==> config.mk <==
export PLATFORM = ihp-sg13g2
export DESIGN_NAME = tdc_fine_encoder
export DESIGN_NICKNAME = d
export VERILOG_FILES = /design/src/rtl/tdc_fine_encoder.sv
export SDC_FILE = /design/constraint.sdc
export NUM_CORES = 1
export LEC_CHECK = 0
export BUFFER_PORTS_ARGS = -buffer_cell sg13g2_buf_2
export CAP_MARGIN = 10
export CORE_MARGIN = 30
export CORE_UTILIZATION = 54
export CTS_CLUSTER_SIZE = 8
export DETAILED_ROUTE_END_ITERATION = 8
export GPL_ROUTABILITY_DRIVEN = 0
export GPL_TIMING_DRIVEN = 0
export PLACE_DENSITY = 0.78
export SETUP_SLACK_MARGIN = 0.4
export SYNTH_ARGS = -nofsm -noshare
export SYNTH_HDL_FRONTEND = slang
export SYNTH_SLANG_ARGS = --single-unit
==> constraint.sdc <==
create_clock -name clk -period 2.2 [get_ports clk]
set_input_delay 0.66 -clock clk [delete_from_list [all_inputs] [get_ports clk]]
set_output_delay 0.66 -clock clk [all_outputs]
set_load 0.05 [all_outputs]
==> src/rtl/tdc_fine_encoder.sv <==
// Single-channel TDC hit encoder: thermometer snapshot -> edge detect ->
// popcount fine time -> coarse-tagged word queued behind a valid/ready FIFO.
module tdc_fine_encoder #(
    parameter int NTAPS    = 32,
    parameter int CW       = 16,
    parameter int DEPTH    = 4,
    parameter int DEADTIME = 2,
    localparam int FW      = $clog2(NTAPS + 1)
) (
    input  logic             clk,
    input  logic             reset,
    input  logic [NTAPS-1:0] therm,
    input  logic             en,
    input  logic [1:0]       edge_sel,
    input  logic             clr_ovf,
    output logic             hit_valid,
    input  logic             hit_ready,
    output logic             hit_edge,
    output logic [CW-1:0]    hit_coarse,
    output logic [FW-1:0]    hit_fine,
    output logic             ovf
);

    localparam int DW = (DEADTIME > 0) ? $clog2(DEADTIME + 1) : 1;
    localparam int AW = $clog2(DEPTH);
    localparam int WW = 1 + CW + FW;
    localparam logic [DW-1:0] DEAD_INIT = DW'(DEADTIME);
    localparam logic [AW:0]   FULL_CNT  = (AW + 1)'(DEPTH);

    function automatic logic [FW-1:0] popcount(input logic [NTAPS-1:0] v);
        logic [FW-1:0] n;
        n = '0;
        for (int i = 0; i < NTAPS; i++) begin
            n = n + FW'(v[i]);
        end
        return n;
    endfunction

    // capture stage
    logic [CW-1:0]    coarse_q, coarse_d;
    logic [NTAPS-1:0] s_q, s_d;
    logic [NTAPS-1:0] s_qq, s_qq_d;
    logic [CW-1:0]    cap_coarse_q, cap_coarse_d;

    // detect stage
    logic             rise, fall, accept;
    logic [DW-1:0]    dead_q, dead_d;
    logic             d_valid_q, d_valid_d;
    logic             d_edge_q, d_edge_d;
    logic [CW-1:0]    d_coarse_q, d_coarse_d;
    logic [NTAPS-1:0] d_snap_q, d_snap_d;

    // encode stage
    logic             e_valid_q, e_valid_d;
    logic             e_edge_q, e_edge_d;
    logic [CW-1:0]    e_coarse_q, e_coarse_d;
    logic [FW-1:0]    e_fine_q, e_fine_d;

    // write stage
    logic             w_valid_q, w_valid_d;
    logic [WW-1:0]    w_word_q, w_word_d;

    // output FIFO
    logic [WW-1:0]    mem_q [DEPTH];
    logic [WW-1:0]    mem_d [DEPTH];
    logic [AW-1:0]    wr_ptr_q, wr_ptr_d;
    logic [AW-1:0]    rd_ptr_q, rd_ptr_d;
    logic [AW:0]      cnt_q, cnt_d;
    logic             ovf_q, ovf_d;
    logic             pop, push, drop, room;

    always_comb begin
        coarse_d     = coarse_q + CW'(1);
        s_d          = therm;
        s_qq_d       = s_q;
        cap_coarse_d = coarse_q;
    end

    // tap0 of the newest snapshot against the last tap of the previous one
    assign rise   = s_q[0] & ~s_qq[NTAPS-1];
    assign fall   = ~s_q[0] & s_qq[NTAPS-1];
    assign accept = en & ((rise & edge_sel[0]) | (fall & edge_sel[1]))
                  & (dead_q == '0);

    always_comb begin
        dead_d     = dead_q;
        d_valid_d  = accept;
        d_edge_d   = rise;
        d_coarse_d = cap_coarse_q;
        d_snap_d   = s_q;
        if (accept) begin
            dead_d = DEAD_INIT;
        end else if (dead_q != '0) begin
            dead_d = dead_q - DW'(1);
        end
    end

    // counting instead of priority-encoding absorbs bubbles
    always_comb begin
        e_valid_d  = d_valid_q;
        e_edge_d   = d_edge_q;
        e_coarse_d = d_coarse_q;
        e_fine_d   = popcount(d_edge_q ? d_snap_q : ~d_snap_q);
    end

    always_comb begin
        w_valid_d = e_valid_q;
        w_word_d  = {e_edge_q, e_coarse_q, e_fine_q};
    end

    assign hit_valid = (cnt_q != '0);
    assign pop       = hit_valid & hit_ready;
    assign room      = (cnt_q != FULL_CNT) | pop;
    assign push      = w_valid_q & room;
    assign drop      = w_valid_q & ~room;

    always_comb begin
        mem_d    = mem_q;
        wr_ptr_d = wr_ptr_q;
        rd_ptr_d = rd_ptr_q;
        cnt_d    = cnt_q;
        ovf_d    = ovf_q;
        if (push) begin
            mem_d[wr_ptr_q] = w_word_q;
            wr_ptr_d        = wr_ptr_q + AW'(1);
        end
        if (pop) begin
            rd_ptr_d = rd_ptr_q + AW'(1);
        end
        unique case ({push, pop})
            2'b10:   cnt_d = cnt_q + (AW + 1)'(1);
            2'b01:   cnt_d = cnt_q - (AW + 1)'(1);
            default: cnt_d = cnt_q;
        endcase
        // a drop in the same cycle as the clear keeps the flag set
        if (drop) begin
            ovf_d = 1'b1;
        end else if (clr_ovf) begin
            ovf_d = 1'b0;
        end
    end

    always_ff @(posedge clk) begin
        if (reset) begin
            coarse_q     <= '0;
            s_q          <= '0;
            s_qq         <= '0;
            cap_coarse_q <= '0;
            dead_q       <= '0;
            d_valid_q    <= 1'b0;
            d_edge_q     <= 1'b0;
            d_coarse_q   <= '0;
            d_snap_q     <= '0;
            e_valid_q    <= 1'b0;
            e_edge_q     <= 1'b0;
            e_coarse_q   <= '0;
            e_fine_q     <= '0;
            w_valid_q    <= 1'b0;
            w_word_q     <= '0;
            mem_q        <= '{default: '0};
            wr_ptr_q     <= '0;
            rd_ptr_q     <= '0;
            cnt_q        <= '0;
            ovf_q        <= 1'b0;
        end else begin
            coarse_q     <= coarse_d;
            s_q          <= s_d;
            s_qq         <= s_qq_d;
            cap_coarse_q <= cap_coarse_d;
            dead_q       <= dead_d;
            d_valid_q    <= d_valid_d;
            d_edge_q     <= d_edge_d;
            d_coarse_q   <= d_coarse_d;
            d_snap_q     <= d_snap_d;
            e_valid_q    <= e_valid_d;
            e_edge_q     <= e_edge_d;
            e_coarse_q   <= e_coarse_d;
            e_fine_q     <= e_fine_d;
            w_valid_q    <= w_valid_d;
            w_word_q     <= w_word_d;
            mem_q        <= mem_d;
            wr_ptr_q     <= wr_ptr_d;
            rd_ptr_q     <= rd_ptr_d;
            cnt_q        <= cnt_d;
            ovf_q        <= ovf_d;
        end
    end

    assign {hit_edge, hit_coarse, hit_fine} = mem_q[rd_ptr_q];
    assign ovf = ovf_q;

endmodule

==> metrics.md, run 1 <==
| Metric | Value |
|---|---|
| Starting density of the core | `0.550` |
| Startpoint Class | `flip-flop` |
| CTS H-tree lvls | `3` |
| Register area share after synthesis | `0.601` |
| Total GRT Usage | `0.0762` |
| Final Power | `0.0123 W` |
| Reg2reg start | `d_edge_q` |
| Worst Path Arrival | `2.82 ns` |
| FF/Latch Area | `12900 um^2` |
| Hold_buf cts | `0` |
| Crit-path max cell delay | `0.19 ns` |
| Remaining global-route overflow | `0` |
| CTS tree | `done` |
| Top sig layer | `Metal4` |
| WL Metal3 | `15300 um` |
| Fin crit share | `1.22` |
| Pre-Repair DR Iteration Count | `4` |
| Rel. slew slack | `0.890` |
| Post-synth top flop | `dfrbpq_1` |
| Post-DP HPWL | `29700 um` |
| Top cells by count, synth | `264 x dfrbpq_1, 211 x nand2_1, 147 x nor2b_1` |
| Core ar. | `39200 um^2` |
| Synth top area share | `0.601` |
| Pins over their fanout limit | `0` |
| Worst skew pair latency | `0.31 ns` |
| DIE HEIGHT | `260 um` |
| Overall routed net length | `39900 um` |
| First-pass GRT wire length | `60600 um` |
| Ant. Diodes | `0` |
| RSZ-0062 raised after global routing | `yes` |
| Final setup viols | `4` |
| Mapped Area | `21500 um^2` |
| Clock transition at the registers of the reported paths | `0.03 ns` |
| Crit path max fanout | `6` |
| Input/output buffers | `62` |
| Status | `finished with violations` |
| Hold depth | `1` |
| Pre-CTS setup slack | `-0.700 ns` |
| Final WS setup | `-0.475 ns` |
| Post-synthesis area per instance | `18.9 um^2` |
| Max-Cap Viols | `0` |
| Post-Layout Cell Count | `1609` |
| Least-Margin Pin Slew | `0.276 ns` |
| Via density | `5.51` |
| Crit. End Element | `flip-flop` |
| Fin. Hold Viols | `0` |
| Metal2 WL | `22600 um` |
| Standard-cell row count | `52` |
| I/O pins | `64` |
| Leak | `932 nW` |
| Peak VDD IR | `0.00950 V` |
| Pwr dens | `447 nW/um^2` |
| Wirelength per Cell | `24.8 um` |
| Setup Skew | `0.0105 ns` |
| Reg2reg path depth | `19` |
| Fillers | `1684` |
| Final Max Slew Viols | `0` |
| Max Root-Sink Buffers | `3` |
| Synth warnings | `1` |
| Worst path most repeated cell | `xnor2_1` |
| CP required | `2.35 ns` |
| Final Instance Area | `27500 um^2` |
| Count of different cell masters after synthesis | `32` |
| Number of DRC markers in iteration 0 | `453` |
| Area Growth Syn to Fin | `27.6%` |
| Ratio of cells with drive above 1 in the final layout | `0.104` |
| Initial antenna violation count | `0` |
| Cells along the critical path | `buf_8, xnor2_1, xnor2_1, buf_2, or3_1, and2_1, buf_2, xnor2_1, xnor2_1, buf_4, mux2_1, o21ai_1, and3_1, o21ai_1, a21o_1, mux2_2, a21oi_2, o21ai_1, a221oi_1` |
| Synth top area cells | `dfrbpq_1 60%, nand2_1 7.1%, nor2b_1 6.2%` |
| DRC | `0` |
| Vias | `8858` |
| Final setup TNS | `-1.65 ns` |
| Final #Nets | `1643` |
| Flops & latches, synth | `264` |
| Vias in the first global route | `8715` |
| Worst Hold End | `d_coarse_q[5]` |
| Die width | `260 um` |
| Tapcells | `0` |
| Die area | `67400 um^2` |
| Sink Count | `264` |
| Worst min path class | `flip-flop to flip-flop` |
| Area after DPL | `24400 um^2` |
| FMAX | `0.374 GHz` |
| Crit path time final | `2.67 ns` |
| Reg2reg end | `e_fine_q[4]` |
| Area leader, netlist | `dfrbpq_1` |
| Root Buffer Master | `buf_8` |
| Pin count of the biggest net entering global routing | `9` |
| Multi-input logic area | `7970 um^2` |
| Cell count after synthesis | `1140` |
| Critical path type | `flip-flop to flip-flop` |
| Failing checks | `negative setup slack` |
| TritonCTS buffer count | `42` |
| Count leader, synth | `dfrbpq_1` |
| Placed Cells incl. Taps | `1521` |
| Antenna Nets Post-Route | `0` |
| Reg2Reg Setup Slack | `-0.47 ns` |
| Slowest CP cell | `dfrbpq_2` |
| Routed wl Metal4 | `1980 um` |
| HP Start | `cap_coarse_q[5]` |
-- through the flow --
stage          hold slack [ns]   util
3_5_place_dp             0.248  0.623
6_report                 0.252  0.701
5_1_grt                  0.245  0.701
4_1_cts                  0.242  0.690
3_3_place_gp             0.247  0.613
2_1_floorplan            0.246      -
-- cells in the final DEF, fill, tap and decap left out, types with 10 or more instances in the layout --
cell and count:
tiehi 264, dfrbpq_1 261, nand2_1 211, nor2b_1 146, buf_1 131, a21oi_1 115
buf_2 62, nor2_1 57, xnor2_1 55, buf_16 46, buf_8 36, o21ai_1 30
mux4_1 23, xor2_1 23, nand2b_1 20, inv_1 18, and2_1 16, a21o_1 12
nand3_1 10
-- logic make-up after synthesis --
| group | count (synthesis) | share of synthesized area |
|---|---|---|
| AOI/OAI and AO/OA | 174 | 0.0776 |
| xor gates and xnor gates | 78 | 0.0526 |
| buffers and inverters | 93 | 0.0308 |
| DFF | 264 | 0.601 |
| muxes | 31 | 0.0476 |
| other | 1 | 0.000337 |
| and+or+nand+nor | 499 | 0.190 |
-- registers in the layout, summed over array words and instances (netlist names), 2 cells and up --
register,cells
rd_ptr_q,2
e_fine_q,6
d_snap_d,32
cap_coarse_q,16
d_snap_q,32
mem_q,92
d_coarse_q,16
cnt_q,3
e_coarse_q,16
cap_coarse_d,16
dead_q,2
w_word_q,23
wr_ptr_q,2
-- power breakdown --
part / switching (W) / internal [W]
sequential: 0.0000410 / 0.00667
combinational: 0.000644 / 0.000585
clock: 0.00141 / 0.00293
-- worst max path at each step --
stage / startpoint / end / cells past startpoint
floorplan: d_edge_q / e_fine_q[4] / 16
global placement: d_edge_q / e_fine_q[4] / 16
detailed placement: d_edge_q / e_fine_q[4] / 16
CTS: d_edge_q / e_fine_q[4] / 18
global route: d_edge_q / e_fine_q[4] / 23
finish: d_edge_q / e_fine_q[4] / 19
-- layout make-up --
class | instances | area share
multi-input cells | 782 | 0.290
tie cells | 264 | 0.0698
repair buffers | 157 | 0.0651
inverters | 18 | 0.00357
flip-flops and latches | 264 | 0.471
plain buffers | 75 | 0.0263
clock buffers | 49 | 0.0738
-- critical path: cells and delay by family, from the launching register on --
family | cells | cell delay, ns
AO/OA/AOI/OAI | 6 | 0.75
XOR/XNOR | 4 | 0.45
AND/OR/NAND/NOR | 3 | 0.40
buffers and inverters | 4 | 0.39
multiplexers | 2 | 0.32
flip-flops | 1 | 0.19
-- timing repair --
action                     in CTS  in global routing
cloned                          0                  0
pin swaps                      21                 21
setup endpoints to repair      31                 67
setup buffers                  30                  9
gates resized for setup        51                 58
-- routing by layer --
| metal | up-vias | GRT usage |
|---|---|---|
| Metal5 | - | 0 |
| Metal4 | 0 | 0.00403 |
| Metal3 | 270 | 0.106 |
| Metal2 | 3950 | 0.206 |
| Metal1 | 4638 | - |
(Power assumes the default switching activity.)
==> inputs of run 2 (changes only) <==
--- a/config.mk
+++ b/config.mk
@@ -5,6 +5,7 @@
 export SDC_FILE = /design/constraint.sdc
 export NUM_CORES = 1
 export LEC_CHECK = 0
+export ABC_AREA = 1
 export BUFFER_PORTS_ARGS = -buffer_cell sg13g2_buf_2
 export CAP_MARGIN = 10
 export CORE_MARGIN = 30
==> metrics.md, run 2 <==
| Metric | Value |
|---|---|
| Status | `finished with violations` |
| Failing checks | `negative setup slack` |
| Final #Nets | `1725 (+5.0%)` |
| Remaining global-route overflow | `0 (unchanged)` |
| Mapped Area | `21100 um^2 (-2.1%)` |
| Synth top area cells | `dfrbpq_1 61%, a21oi_1 6.9%, nor2b_1 5.9%` |
| Post-synth top flop | `dfrbpq_1` |
| Worst Path Arrival | `2.84 ns (+0.02 ns)` |
| Startpoint Class | `flip-flop` |
| Top cells by count, synth | `264 x dfrbpq_1, 159 x a21oi_1, 136 x nor2b_1` |
| Pwr dens | `498 nW/um^2 (+11%)` |
| Wirelength per Cell | `26.1 um (+5.1%)` |
| Vias in the first global route | `9208 (+5.7%)` |
| TritonCTS buffer count | `42 (unchanged)` |
| Area after DPL | `24000 um^2 (-1.6%)` |
| Commonest cells after routing, fill and taps aside | `264 x tiehi, 262 x dfrbpq_1, 134 x nor2b_1` |
| Number of DRC markers in iteration 0 | `843 (+86%)` |
| Standard-cell row count | `52 (unchanged)` |
| Total GRT Usage | `0.0832 (+0.00707)` |
| Pins over their fanout limit | `0 (unchanged)` |
| Via density | `5.74 (+4.2%)` |
| WP buf/inv | `6 (+2)` |
| Slowest CP cell | `xnor2_1` |
| Die area | `66300 um^2 (-1.6%)` |
| Final setup TNS | `-1.86 ns (-0.218 ns)` |
| Crit path max fanout | `8 (+2)` |
| Register with the most flip-flops | `mem_q` |
| Final setup viols | `6 (+2)` |
| Ant. Diodes | `0 (unchanged)` |
| FMAX | `0.376 GHz (+0.49%)` |
| Max Root-Sink Buffers | `3 (unchanged)` |
| Worst path most repeated cell | `nand2_2` |
| Initial antenna violation count | `0 (unchanged)` |
| Crit path time final | `2.66 ns (-0.0130 ns)` |
| Max-Cap Viols | `0 (unchanged)` |
| Setup Skew | `0.0184 ns (+0.00793 ns)` |
| Final Instance Area | `28300 um^2 (+2.9%)` |
| Count of different cell masters after synthesis | `28 (-13%)` |
| Crit-path max cell delay | `0.21 ns (+0.02 ns)` |
| Crit. End Element | `flip-flop` |
| Worst skew pair latency | `0.31 ns (about the same)` |
| Final Max Slew Viols | `0 (unchanged)` |
| Area Growth Syn to Fin | `34.2%` |
| Fin. Hold Viols | `0 (unchanged)` |
| DIE HEIGHT | `257 um (-0.83%)` |
| Pin count of the biggest net entering global routing | `9 (unchanged)` |
| Count leader, synth | `dfrbpq_1` |
| Rel. slew slack | `0.899 (+0.00891)` |
| Core ar. | `38700 um^2 (-1.2%)` |
| Flops & latches, synth | `264 (unchanged)` |
| I/O pins | `64 (unchanged)` |
| Worst min path class | `flip-flop to flip-flop` |
| CTS tree | `done` |
| Pre-Repair DR Iteration Count | `5 (+1)` |
| Leak | `895 nW (-3.9%)` |
| Starting density of the core | `0.544 (-0.00521)` |
| Overall routed net length | `44100 um (+10%)` |
| Peak VDD IR | `0.00860 V (-9.4%)` |
| Most common cell after layout, fill and taps aside | `tiehi` |
| Synth warnings | `1 (unchanged)` |
| CP required | `2.38 ns (+0.03 ns)` |
| RSZ-0062 raised after global routing | `yes` |
| Antenna Nets Post-Route | `0 (unchanged)` |
| Input/output buffers | `62 (unchanged)` |
| Cell count after synthesis | `1195 (+4.8%)` |
| Area leader, netlist | `dfrbpq_1` |
| Core Util, Final | `0.730 (+0.0291)` |
| Vias | `9701 (+9.5%)` |
| Critical path type | `flip-flop to flip-flop` |
| Clock transition at the registers of the reported paths | `0.03 ns (about the same)` |
| Register area share after synthesis | `0.614 (+0.0132)` |
| First-pass GRT wire length | `64000 um (+5.7%)` |
| Root Buffer Master | `buf_8` |
| Fin crit share | `1.21 (-0.00589)` |
| Synth top area share | `0.614 (+0.0132)` |
| Hold slack | `0.239 ns (-0.0127 ns)` |
| Least-Margin Pin Slew | `0.254 ns (-0.0223 ns)` |
| Tapcells | `0 (unchanged)` |
| Die width | `257 um (-0.83%)` |
| CTS H-tree lvls | `3 (unchanged)` |
| DRC | `0 (unchanged)` |
| Final Power | `0.0141 W (+15%)` |
| Post-synthesis area per instance | `17.6 um^2 (-6.6%)` |
| Ratio of cells with drive above 1 in the final layout | `0.161 (+0.0577)` |
| Sink Count | `264 (unchanged)` |
| Max FFs per register | `92 (unchanged)` |
| CP delay by family, top | `XOR/XNOR gates` |
| Post-DP HPWL | `29900 um (+0.54%)` |
| Final WS setup | `-0.462 ns (+0.0130 ns)` |
[run 2: changes by cell type in the layout (fill, tap and decap cells not counted), sizes merged, moves of 16 or more]
cell,before,now
xnor2,55,32
nand3,10,49
nand2,211,109
mux4,23,0
buf,281,300
inv,18,106
a21oi,119,164
o21ai,30,109
a22oi,8,24
[run 2: kinds of logic (layout without fill, tap and decap cells)]
| group | after synthesis | count (layout) | share of synthesized area |
|---|---|---|---|
| flops | 264 | 264 | 0.614 |
| simple gates | 400 | 400 | 0.159 |
| xor+xnor | 59 | 59 | 0.0407 |
| other cells | 1 | 264 | 0.000345 |
| buf+inv | 173 | 406 | 0.0534 |
| compound gates | 298 | 298 | 0.132 |
[run 2: per-layer routing]
metal / wire (um) / share of wire / track usage / up-vias
Metal1: - / - / - / 4837
Metal2: 23900 / 0.54 / 0.228 / 4308
Metal3: 15700 / 0.36 / 0.109 / 543
Metal4: 4420 / 0.10 / 0.0102 / 13
Metal5: 23 / 0.00052 / 0 / -
[run 2: final cells by class]
type | instances | area [um^2]
Buffer | 67 | 896
Inverter | 106 | 597
Timing Repair Buffer | 184 | 2570
Multi-Input combinational cell | 757 | 7300
Clock buffer | 49 | 2030
Sequential cell | 264 | 12900
Fill cell | 1525 | 10400
Tie cell | 264 | 1920
[run 2: power by group]
group / total [W] / internal, W / switching [W]
sequential: 0.00677 / 0.00672 / 0.0000490
clock: 0.00436 / 0.00293 / 0.00144
combinational: 0.00294 / 0.00146 / 0.00148
[run 2: path summary, 6_finish.rpt]
path / from / end / slack (ns) / cells past startpoint
worst min-delay path: d_coarse_q[14] / e_coarse_q[14] / 0.24 / 1
worst max-delay path: d_edge_q / e_fine_q[4] / -0.46 / 25
worst max register to register: d_edge_q / e_fine_q[4] / -0.46 / 25
worst min register to register: d_coarse_q[14] / e_coarse_q[14] / 0.24 / 1
[run 2: through the flow]
stage	setup WS (ns)	std cells
after floorplan	-0.0735	1458
after global placement	-0.330	1520
after detailed placement	-0.624	1585
after CTS	-0.400	1658
after global routing	-0.687	1691
final	-0.462	1691
[run 2: timing repair]
item | CTS | global route
pin swaps | 32 | 46
gates resized for setup | 202 | 59
hold buffers | 0 | 0
setup buffers | 24 | 33
endpoints found under the setup margin | 65 | 109
==> inputs of run 3 (changes only) <==
--- a/config.mk
+++ b/config.mk
@@ -8,12 +8,13 @@
 export ABC_AREA = 1
 export BUFFER_PORTS_ARGS = -buffer_cell sg13g2_buf_2
 export CAP_MARGIN = 10
-export CORE_MARGIN = 30
+export CORE_MARGIN = 25
 export CORE_UTILIZATION = 54
 export CTS_CLUSTER_SIZE = 8
 export DETAILED_ROUTE_END_ITERATION = 8
 export GPL_ROUTABILITY_DRIVEN = 0
 export GPL_TIMING_DRIVEN = 0
+export MAX_ROUTING_LAYER = Metal4
 export PLACE_DENSITY = 0.78
 export SETUP_SLACK_MARGIN = 0.4
 export SYNTH_ARGS = -nofsm -noshare
==> metrics.md, run 3 (synthesis gave the netlist of run 2 again) <==
| Metric | Value |
|---|---|
| Status | `finished with violations` |
| Failing checks | `negative setup slack` |
| Crit path time final | `2.69 ns (+0.0296 ns)` |
| Vias in the first global route | `9277 (+0.75%)` |
| Input/output buffers | `62 (unchanged)` |
| Rel. slew slack | `0.893 (-0.00596)` |
| Root Buffer Master | `buf_8` |
| Worst Path Arrival | `2.88 ns (+0.04 ns)` |
| Max Root-Sink Buffers | `3 (unchanged)` |
| Reg2Reg Setup Slack | `-0.49 ns (-0.03 ns)` |
| Core ar. | `37900 um^2 (-1.9%)` |
| I/O pins | `64 (unchanged)` |
| FMAX | `0.372 GHz (-1.1%)` |
| Worst min path class | `flip-flop to flip-flop` |
| Pwr dens | `497 nW/um^2 (-0.16%)` |
| Clock transition at the registers of the reported paths | `0.03 ns (about the same)` |
| Final Instance Area | `28500 um^2 (+0.71%)` |
| Leak | `846 nW (-5.5%)` |
| Remaining global-route overflow | `0 (unchanged)` |
| CP required | `2.39 ns (about the same)` |
| First-pass GRT wire length | `64000 um (about the same)` |
| Hold slack | `0.247 ns (+0.00737 ns)` |
| Crit. End Element | `flip-flop` |
| Overall routed net length | `43600 um (-1.1%)` |
| CTS H-tree lvls | `3 (unchanged)` |
| Standard-cell row count | `51 (-1.9%)` |
| Crit path max fanout | `7 (-1)` |
| DIE HEIGHT | `247 um (-3.9%)` |
| Via density | `5.67 (-1.2%)` |
| Pin count of the biggest net entering global routing | `9 (unchanged)` |
| Fin crit share | `1.22 (+0.0135)` |
| Pre-Repair DR Iteration Count | `4 (-1)` |
| Post-DP HPWL | `29200 um (-2.3%)` |
| Fillers | `1458 (-4.4%)` |
| Final setup viols | `6 (unchanged)` |
| Final #Nets | `1731 (+0.35%)` |
| DRC | `0 (unchanged)` |
| Ant. Diodes | `0 (unchanged)` |
| Ratio of cells with drive above 1 in the final layout | `0.170 (+0.00886)` |
| RSZ-0062 raised after global routing | `yes` |
| Max FFs per register | `92 (unchanged)` |
| Fin. Hold Viols | `0 (unchanged)` |
| Vias | `9614 (-0.90%)` |
| Area after DPL | `24000 um^2 (unchanged)` |
| Die area | `61200 um^2 (-7.6%)` |
| Most common cell after layout, fill and taps aside | `tiehi` |
| Area Growth Syn to Fin | `35.1%` |
| Commonest cells after routing, fill and taps aside | `264 x tiehi, 261 x dfrbpq_1, 134 x nor2b_1` |
| Hold_buf cts | `0 (unchanged)` |
| Final WS setup | `-0.491 ns (-0.0296 ns)` |
| Antenna Nets Post-Route | `0 (unchanged)` |
| HP Start | `d_coarse_q[2]` |
| CTS tree | `done` |
| Startpoint Class | `flip-flop` |
| Worst skew pair latency | `0.31 ns (about the same)` |
| Setup Skew | `0.0120 ns (-0.00646 ns)` |
| Final Max Slew Viols | `0 (unchanged)` |
| Die width | `247 um (-3.9%)` |
| Pins over their fanout limit | `0 (unchanged)` |
| Final setup TNS | `-2.17 ns (-0.301 ns)` |
| Initial antenna violation count | `0 (unchanged)` |
| Number of DRC markers in iteration 0 | `779 (-7.6%)` |
| Critical path type | `flip-flop to flip-flop` |
| Reg2reg start | `d_edge_q` |
| Tapcells | `0 (unchanged)` |
| Sink Count | `264 (unchanged)` |
| Total GRT Usage | `0.123 (+0.0396)` |
| Peak VDD IR | `0.0205 V (+140%)` |
| Wirelength per Cell | `25.7 um (-1.5%)` |
| Pre-CTS setup slack | `-0.703 ns (-0.0786 ns)` |
| Least-Margin Pin Slew | `0.269 ns (+0.0150 ns)` |
| Register with the most flip-flops | `mem_q` |
| TritonCTS buffer count | `42 (unchanged)` |
| Crit path from | `d_edge_q` |
| Starting density of the core | `0.555 (+0.0107)` |
| Max-Cap Viols | `0 (unchanged)` |
==> run 3: metrics by stage <==
stage | utilization | std cells | total power, W
detailed placement | 0.633 | 1585 | 0.00866
global placement | 0.621 | 1520 | 0.00855
floorplan | - | 1458 | 0.00823
CTS | 0.731 | 1661 | 0.0138
global route | 0.750 | 1697 | 0.0146
finish | 0.750 | 1697 | 0.0142
==> run 3: worst paths after layout <==
check	endpoint	cells past startpoint
setup / recovery	e_fine_q[4]	24
hold / removal	e_coarse_q[2]	1
setup reg to reg	e_fine_q[4]	24
hold reg to reg	e_coarse_q[2]	1
==> run 3: power by group <==
part,switching [W],internal [W]
combinational,0.00149,0.00151
clock,0.00145,0.00293
sequential,0.0000505,0.00672
==> run 3: what timing repair did <==
action	4_1_cts	5_1_grt
pin swaps	44	59
cloned	0	0
resized for setup	204	72
setup buffers	27	36
setup endpoints to repair	66	107
==> run 3: layout make-up <==
type,count,area [um^2],area share
multi-input combinational,757,7350,0.258
buffer,67,914,0.0321
tie,264,1920,0.0673
timing repair buffer,190,2700,0.0948
sequential,264,12900,0.455
inverter,106,606,0.0213
clock buffer,49,2030,0.0712
==> run 3: critical path, stage by stage, from the launching register on <==
cell,delay [ns]
dfrbpq_2,0.20
buf_16,0.09
buf_16,0.07
xor2_1,0.17
xnor2_1,0.21
nand2_2,0.10
nand3_1,0.07
nand3_1,0.15
a21oi_2,0.14
inv_2,0.05
nand2_2,0.04
nand3_1,0.09
and2_2,0.12
xnor2_1,0.10
xnor2_1,0.14
xor2_1,0.21
xnor2_1,0.15
nand2_2,0.07
nand2_2,0.04
nand2_2,0.05
nand2_2,0.05
nand3_1,0.09
buf_1,0.10
nand2_1,0.04
nor2b_1,0.04
==> run 3: per-layer routing <==
layer   global-route usage  wire length (um)  vias up
Metal2               0.238             23100     4204
Metal5                   -                 0        -
Metal4              0.0133              4770        0
Metal1                   -                 -     4857
Metal3               0.119             15700      553
